**src/rtl/key_debounce_pkg.sv**
```systemverilog
// Shared types and defaults for the pushbutton debouncer.
package key_debounce_pkg;

  typedef enum logic [1:0] {S_UP, S_CHK_DN, S_DN, S_CHK_UP} state_e;

  localparam int SYNC_STAGES_DEF     = 2;
  localparam int DEBOUNCE_CYCLES_DEF = 500000;

endpackage

```
**src/rtl/sync_chain.sv**
```systemverilog
// Parameterized-depth 1-bit synchronizer; resets to 1 (released button level).
module sync_chain #(
  parameter int STAGES = 2
) (
  input  logic clk,
  input  logic rst_n,
  input  logic din,
  output logic dout
);

  logic [STAGES-1:0] sync_q, sync_d;

  always_comb sync_d = {sync_q[STAGES-2:0], din};

  always_ff @(posedge clk or negedge rst_n) begin
    if (!rst_n) sync_q <= '1;
    else        sync_q <= sync_d;
  end

  assign dout = sync_q[STAGES-1];

endmodule

```
**src/rtl/key_debouncer.sv**
```systemverilog
// Debounces one active-low pushbutton: synchronize, then demand N+1 steady
// samples before the clean level moves; each accepted change pulses KEY_changed.
module key_debouncer
  import key_debounce_pkg::*;
#(
  parameter int SYNC_STAGES     = SYNC_STAGES_DEF,
  parameter int DEBOUNCE_CYCLES = DEBOUNCE_CYCLES_DEF
) (
  input  logic clk,
  input  logic reset,
  input  logic KEY_raw,
  output logic KEY,
  output logic KEY_changed
);

  localparam int CW = (DEBOUNCE_CYCLES > 1) ? $clog2(DEBOUNCE_CYCLES) : 1;
  localparam logic [CW-1:0] CNT_MAX = CW'(DEBOUNCE_CYCLES - 1);

  logic          key_s;
  state_e        state_q, state_d;
  logic [CW-1:0] cnt_q, cnt_d;
  logic          key_q, key_d;
  logic          chg_q, chg_d;

  sync_chain #(.STAGES(SYNC_STAGES)) u_sync (
    .clk  (clk),
    .rst_n(reset),
    .din  (KEY_raw),
    .dout (key_s)
  );

  // Counter only leaves CHECK at CNT_MAX, so it cannot wrap.
  always_comb begin
    state_d = state_q;
    cnt_d   = cnt_q;
    chg_d   = 1'b0;
    case (state_q)
      S_UP: if (!key_s) begin
        state_d = S_CHK_DN;
        cnt_d   = '0;
      end
      S_CHK_DN: begin
        if (key_s)                state_d = S_UP;
        else if (cnt_q == CNT_MAX) begin
          state_d = S_DN;
          chg_d   = 1'b1;
        end else                  cnt_d = cnt_q + 1'b1;
      end
      S_DN: if (key_s) begin
        state_d = S_CHK_UP;
        cnt_d   = '0;
      end
      S_CHK_UP: begin
        if (!key_s)               state_d = S_DN;
        else if (cnt_q == CNT_MAX) begin
          state_d = S_UP;
          chg_d   = 1'b1;
        end else                  cnt_d = cnt_q + 1'b1;
      end
      default: state_d = S_UP;
    endcase
    key_d = (state_d == S_UP) || (state_d == S_CHK_DN);
  end

  always_ff @(posedge clk or negedge reset) begin
    if (!reset) begin
      state_q <= S_UP;
      cnt_q   <= '0;
      key_q   <= 1'b1;
      chg_q   <= 1'b0;
    end else begin
      state_q <= state_d;
      cnt_q   <= cnt_d;
      key_q   <= key_d;
      chg_q   <= chg_d;
    end
  end

  assign KEY         = key_q;
  assign KEY_changed = chg_q;

endmodule

```
**config.mk**
```make
export PLATFORM = asap7
export DESIGN_NAME = key_debouncer
export DESIGN_NICKNAME = d
export VERILOG_FILES = /design/src/rtl/key_debounce_pkg.sv /design/src/rtl/sync_chain.sv /design/src/rtl/key_debouncer.sv
export SDC_FILE = /design/constraint.sdc
export NUM_CORES = 1
export LEC_CHECK = 0
export ABC_CLOCK_PERIOD_IN_PS = 500
export BUFFER_PORTS_ARGS = -buffer_cell BUFx2_ASAP7_75t_R
export CAP_MARGIN = 20
export CORE_ASPECT_RATIO = 0.7
export CORE_MARGIN = 0.5
export CORE_UTILIZATION = 25
export CORNER = TC
export DETAILED_ROUTE_END_ITERATION = 8
export HOLD_SLACK_MARGIN = 6.0
export PLACE_DENSITY_LB_ADDON = 0.1
export SLEW_MARGIN = 5
export SYNTH_ARGS = -nofsm -noshare
export SYNTH_HDL_FRONTEND = slang
export SYNTH_SLANG_ARGS = --single-unit
```
**constraint.sdc**
```tcl
# times in ps, capacitances in fF
create_clock -name clk -period 500 [get_ports clk]
set_input_delay 100 -clock clk [delete_from_list [all_inputs] [get_ports clk]]
set_output_delay 100 -clock clk [all_outputs]
set_load 2 [all_outputs]
```
Word-level counts from Yosys, hierarchy flattened

Index checks and enable logic that the tools add are counted.

Multiplexer cells: 17
Equality and inequality tests: 9
Add/subtract/negate cells: 1
Reduce and logical (&&, ||, !) cells: 4

Operators by type and width:

| operator                                      | number |
|---|---|
| two-way mux 19 bit                            | 5 |
| case mux 19 bit (4 select lines)              | 1 |
| adder 19 x 1 -> 19 bit, second input constant | 1 |
| == test 19 bit, second input constant         | 1 |
| two-way mux 2 bit                             | 6 |
| case mux 2 bit (4 select lines)               | 1 |
| == test 2 x 1 -> 1 bit, second input constant | 2 |
| == test 2 bit, second input constant          | 2 |
| logical NOT 2 bit                             | 2 |
| != test 2 x 1 -> 1 bit, second input constant | 2 |
| != test 2 bit, second input constant          | 2 |
| AND reduction 4 bit                           | 1 |
| two-way mux 1 bit                             | 3 |
| case mux 1 bit (2 select lines)               | 1 |
| logical OR 1 bit                              | 1 |

Register bits after elaboration: 25
Word-level logic and storage cells: 36
Output and inout port bits: 2
Input bits: 3

Longest topological paths before layout

Depth in word-level cells: 6
Gate-level depth with buffers: 8
Depth with buffers taken out: 5

Cells and area by module

From an unflattened synthesis, not the netlist that was laid out.

Cells, all modules: 122
Area, all modules: 18.925 um^2

Modules (own cells, without submodules):

| module        | sequential area each (um^2) | cells an instance | instances | area an instance (um^2) |
|---|---|---|---|---|
| key_debouncer | 8.719                       | 117               | 1         | 17.977 |
| sync_chain    | 0.758                       | 5                 | 1         | 0.948 |

Worst setup path after synthesis

OpenSTA, ideal clock, no wires.

Path kind: register to register
Start: register cnt_q[3]
End: register cnt_q[16]
Required time: 479.4 ps
Slack: 176.7 ps
Library setup time: 20.6 ps
Period minus slack after synthesis: 323.3 ps
Stages on the path, launching flop included: 8
Arrival time: 302.8 ps
Cell sequence: DFFASRHQNx1 > OR5x1 > BUFx3 > OR4x1 > BUFx6f > OR4x1 > OAI21x1 > AND3x2

Cells in the longest elaborated chain, start to end: 4

Ends and longest elaborated chain:

| item                                                            | line                                     | source |
|---|---|---|
| from (decl)                                                     | key_debouncer.sv:21                      | `logic [CW-1:0] cnt_q, cnt_d;` |
| from (signal assigned)                                          | key_debouncer.sv:73                      | `cnt_q <= cnt_d;` |
| adder 19 x 1 -> 19 bit / == test 19 bit (equally long branches) | --                                       |  |
| two-way mux 19 bit *                                            | key_debouncer.sv:44, key_debouncer.sv:55 |  |
| two-way mux 19 bit, on equally long branches                    | key_debouncer.sv:54, key_debouncer.sv:43 |  |
| case mux 19 bit (4 select lines) *                              | key_debouncer.sv:37                      | `case (state_q)` |

Every way passes the cells marked *; elsewhere a longest branch is shown, timed or not. The select of a mux whose other input is x is not followed.
A chain may end at the register's enable or synchronous reset.

Final worst setup path

Start: register cnt_q[3]
End: register cnt_q[18]

Same word-level chain as after synthesis.

==> flow_metrics.env <==
export IMPL_path_buf_inv=0
export IMPL_cts_made_buffers=3
export IMPL_worst_pin_slew_ps=121
export IMPL_finalPower_mw=0.108
export IMPL_clockBufferDepth=2
export IMPL_synth_top_area_share_pct=46.0
export IMPL_synth_cell_type_count=28
export IMPL_antenna_cells=0
export IMPL_wl_um=385
export IMPL_cts_tree="done"
export IMPL_setup_viol=0
export IMPL_dr_pass1_iters=3
export IMPL_layout_drive_gt1_share_pct=14.8
export IMPL_cp_startpoint="cnt_q[3]$_DFFE_PN0P_"
export IMPL_min_period_over_period_pct=70.3
export IMPL_grt_overflow=0
export IMPL_combPwrFrac_pct=18.0
export IMPL_grt_pass1_wl_um=627
export IMPL_clkTransAtPathRegs_ps=29
export IMPL_fmax_ghz=2.84
export IMPL_yosysSeqAreaShare_pct=46.0
export IMPL_cap_violations=0
export IMPL_synth_area_um2=20.6
export IMPL_avgSynthCellArea_um2=0.142
export IMPL_finalHoldViolCount=0
export IMPL_final_setup_tns_ps=0
export IMPL_cts_root_buf="BUFx4"
export IMPL_path_class="reg2reg"
export IMPL_antenna_left=0
export IMPL_core_area_um2=78.7
export IMPL_grt_pass1_vias=1197
export IMPL_gp_congestion=0.493
export IMPL_detail_route_iter0_violations=39
export IMPL_area_growth_pct=12.2
export IMPL_die_width_um=11.9
export IMPL_via_per_inst=6.37
export IMPL_fp_dieArea_um2=102
export IMPL_cp_slowest_stage_delay_ps=80
export IMPL_final_net_count=173
export IMPL_slew_viol_final=0
export IMPL_peakVddDrop_uv=1160
export IMPL_num_rows=27
export IMPL_synth_area_leaders="DFFASRHQNx1 (46%), OR3x1 (6.4%), OAI21x1 (5.1%), INVx1 (4.5%), OR4x1 (4.0%)"
export IMPL_r2r_start="cnt_q[3]$_DFFE_PN0P_"
export IMPL_slowest_stage="DFFASRHQNx1"
export IMPL_clkSinkCount=25
export IMPL_clockPowerShare_pct=35.3
export IMPL_syn_inst=145
export IMPL_grt_usage_pct=4.96
export IMPL_p_sw_mw=0.0365
export IMPL_start_util_pct=26.2
export IMPL_worst_path_most_repeated_cell="OR4x1"
export IMPL_ys_ff_latch=25
export IMPL_cp_end_kind="flip-flop"
export IMPL_powerDensity_nw_per_um2=4660
export IMPL_setup_slack_ps=148
export IMPL_p_leak_nw=14.3
export IMPL_vias=1421
export IMPL_swShare_pct=33.8
export IMPL_critical_path_top_delay_family="simple AND/OR/NAND/NOR gates"
export IMPL_p_int_mw=0.0714
export IMPL_ctsHoldBuffers=0
export IMPL_htree_levels=1
export IMPL_hpwlAfterDp_um=271
export IMPL_grt_max_degree=26
export IMPL_rsz0062_at_grt="no"
export IMPL_holdCritStartpoint="KEY_raw"
export IMPL_cts_setup_buffers=0
export IMPL_die_h_um=8.60
export IMPL_final_util_pct=29.4
export IMPL_slew_headroom_pct=62.3
export IMPL_cts_resized=0
export IMPL_critPathArrivalTime_ps=391
export IMPL_seq_power_share_pct=46.7
export IMPL_wl_per_cell_um=1.73
export IMPL_cp_cell_sequence="OR5x1, OR4x1, OR4x1, OAI21x1, AND3x2"
export IMPL_outcome="completed"
export IMPL_hold_path_class="in2reg"
export IMPL_clk_latency_ps=55
export IMPL_io_pins=5
export IMPL_place_ws_ps=149
export IMPL_worstPathRequired_ps=540
export IMPL_synth_top_area_cell="DFFASRHQNx1"
export IMPL_critPathMaxFanout=9
export IMPL_fin_crit_ps=352
export IMPL_yosysWarnings=1
export IMPL_drc=0
export IMPL_fin_worst_skew_ps=3.89
export IMPL_io_buffer_count=4
export IMPL_start_kind="flip-flop"
## worst reg2reg max path, stage delays in order, from the launching register on
cell         delay [ps]
DFFASRHQNx1          80
OR5x1                76
OR4x1                73
OR4x1                62
OAI21x1              17
AND3x2               30
## logic make-up (layout without fill, tap and decap cells)
| group | count (synthesis) | after routing | share of synthesized area [%] |
|---|---|---|---|
| xor+xnor | 2 | 2 | 1.56 |
| buf+inv | 30 | 30 | 9.34 |
| simple gates | 58 | 58 | 26.7 |
| other cells | 1 | 25 | 0.212 |
| compound gates | 29 | 29 | 16.3 |
| flops | 25 | 25 | 46.0 |
## power by group through the flow
stage	combinational (mW)	sequential, mW	clock, mW
floorplan	0.0173	0.0508	0
global placement	0.0190	0.0514	0
detailed placement	0.0193	0.0516	0
CTS	0.0194	0.0503	0.0398
global route	0.0206	0.0508	0.0404
finish	0.0194	0.0504	0.0381
## cells in the mapped netlist, drive strengths merged
| library cell | n |
|---|---|
| AND2 | 1 |
| AND3 | 6 |
| AND4 | 3 |
| AND5 | 2 |
| AO21 | 4 |
| AO221 | 2 |
| AOI21 | 3 |
| AOI22 | 2 |
| BUF | 9 |
| DFFASRHQN | 25 |
| INV | 21 |
| NAND2 | 7 |
| NOR2 | 7 |
| OA21 | 4 |
| OA211 | 4 |
| OAI21 | 9 |
| OAI22 | 1 |
| OR2 | 3 |
| OR3 | 15 |
| OR4 | 8 |
| OR5 | 6 |
| TIEHI | 1 |
| XNOR2 | 1 |
| XOR2 | 1 |
## per-layer routing
metal / vias to the layer above / wire (um) / global-route usage, %
M7: - / 0 / 0
M1: 533 / - / -
M2: 814 / 195 / 14.5
M4: 5 / 30 / 1.85
M5: 0 / 5 / 0.897
M6: 0 / 0 / 0
M3: 69 / 153 / 7.38
## metrics by stage
step,hold WS [ps],area (um2),cells
after detailed placement,46.9,22.6,219
final,41.1,23.1,223
after floorplan,46.6,21.7,169
after global routing,38.5,23.1,223
after global placement,46.8,22.6,219
after CTS,40.1,23.1,223
## cell usage in the layout, fill, tap and decap left out
| master | count |
|---|---|
| AND2x2 | 1 |
| AND3x1 | 4 |
| AND3x2 | 2 |
| AND4x1 | 3 |
| AND5x1 | 2 |
| AO21x1 | 4 |
| AO221x1 | 2 |
| AOI21x1 | 3 |
| AOI22x1 | 2 |
| BUFx10 | 1 |
| BUFx2 | 4 |
| BUFx3 | 1 |
| BUFx4 | 3 |
| DFFASRHQNx1 | 25 |
| INVx1 | 21 |
| NAND2x1 | 7 |
| NOR2x1 | 7 |
| OA211x2 | 4 |
| OA21x2 | 4 |
| OAI21x1 | 9 |
| OAI22x1 | 1 |
| OR2x2 | 3 |
| OR3x1 | 15 |
| OR4x1 | 8 |
| OR5x1 | 6 |
| TIEHIx1 | 25 |
| XNOR2x2 | 1 |
| XOR2x2 | 1 |
## worst paths after layout
kind | endpoint | slack, ps | depth (start not counted)
worst max register to register | cnt_q[18]$_DFFE_PN0P_ | 148 | 5
worst min-delay path | u_sync.sync_q[0]$_DFF_PN1_ | 41 | 1
worst max-delay path | cnt_q[18]$_DFFE_PN0P_ | 148 | 5
max in group asynchronous | KEY$_DFF_PN1_ | 382 | 1
min in group asynchronous | cnt_q[15]$_DFFE_PN0P_ | 60 | 1
worst min register to register | u_sync.sync_q[1]$_DFF_PN1_ | 46 | 1
## registers in the layout, indices dropped and copies added (netlist names)
register and cells:
KEY 1, KEY_changed 1, cnt_q 19, state_q 2, u_sync.sync_q 2
## area by class of cell
type,instances,area [um2]
tap,54,1.57
sequential,25,9.48
inverter,21,0.919
clock buffer,4,0.510
fill,387,55.6
multi-input combinational,89,9.17
timing repair buffer,5,0.379
tie,25,1.09
(Power assumes the default switching activity.)
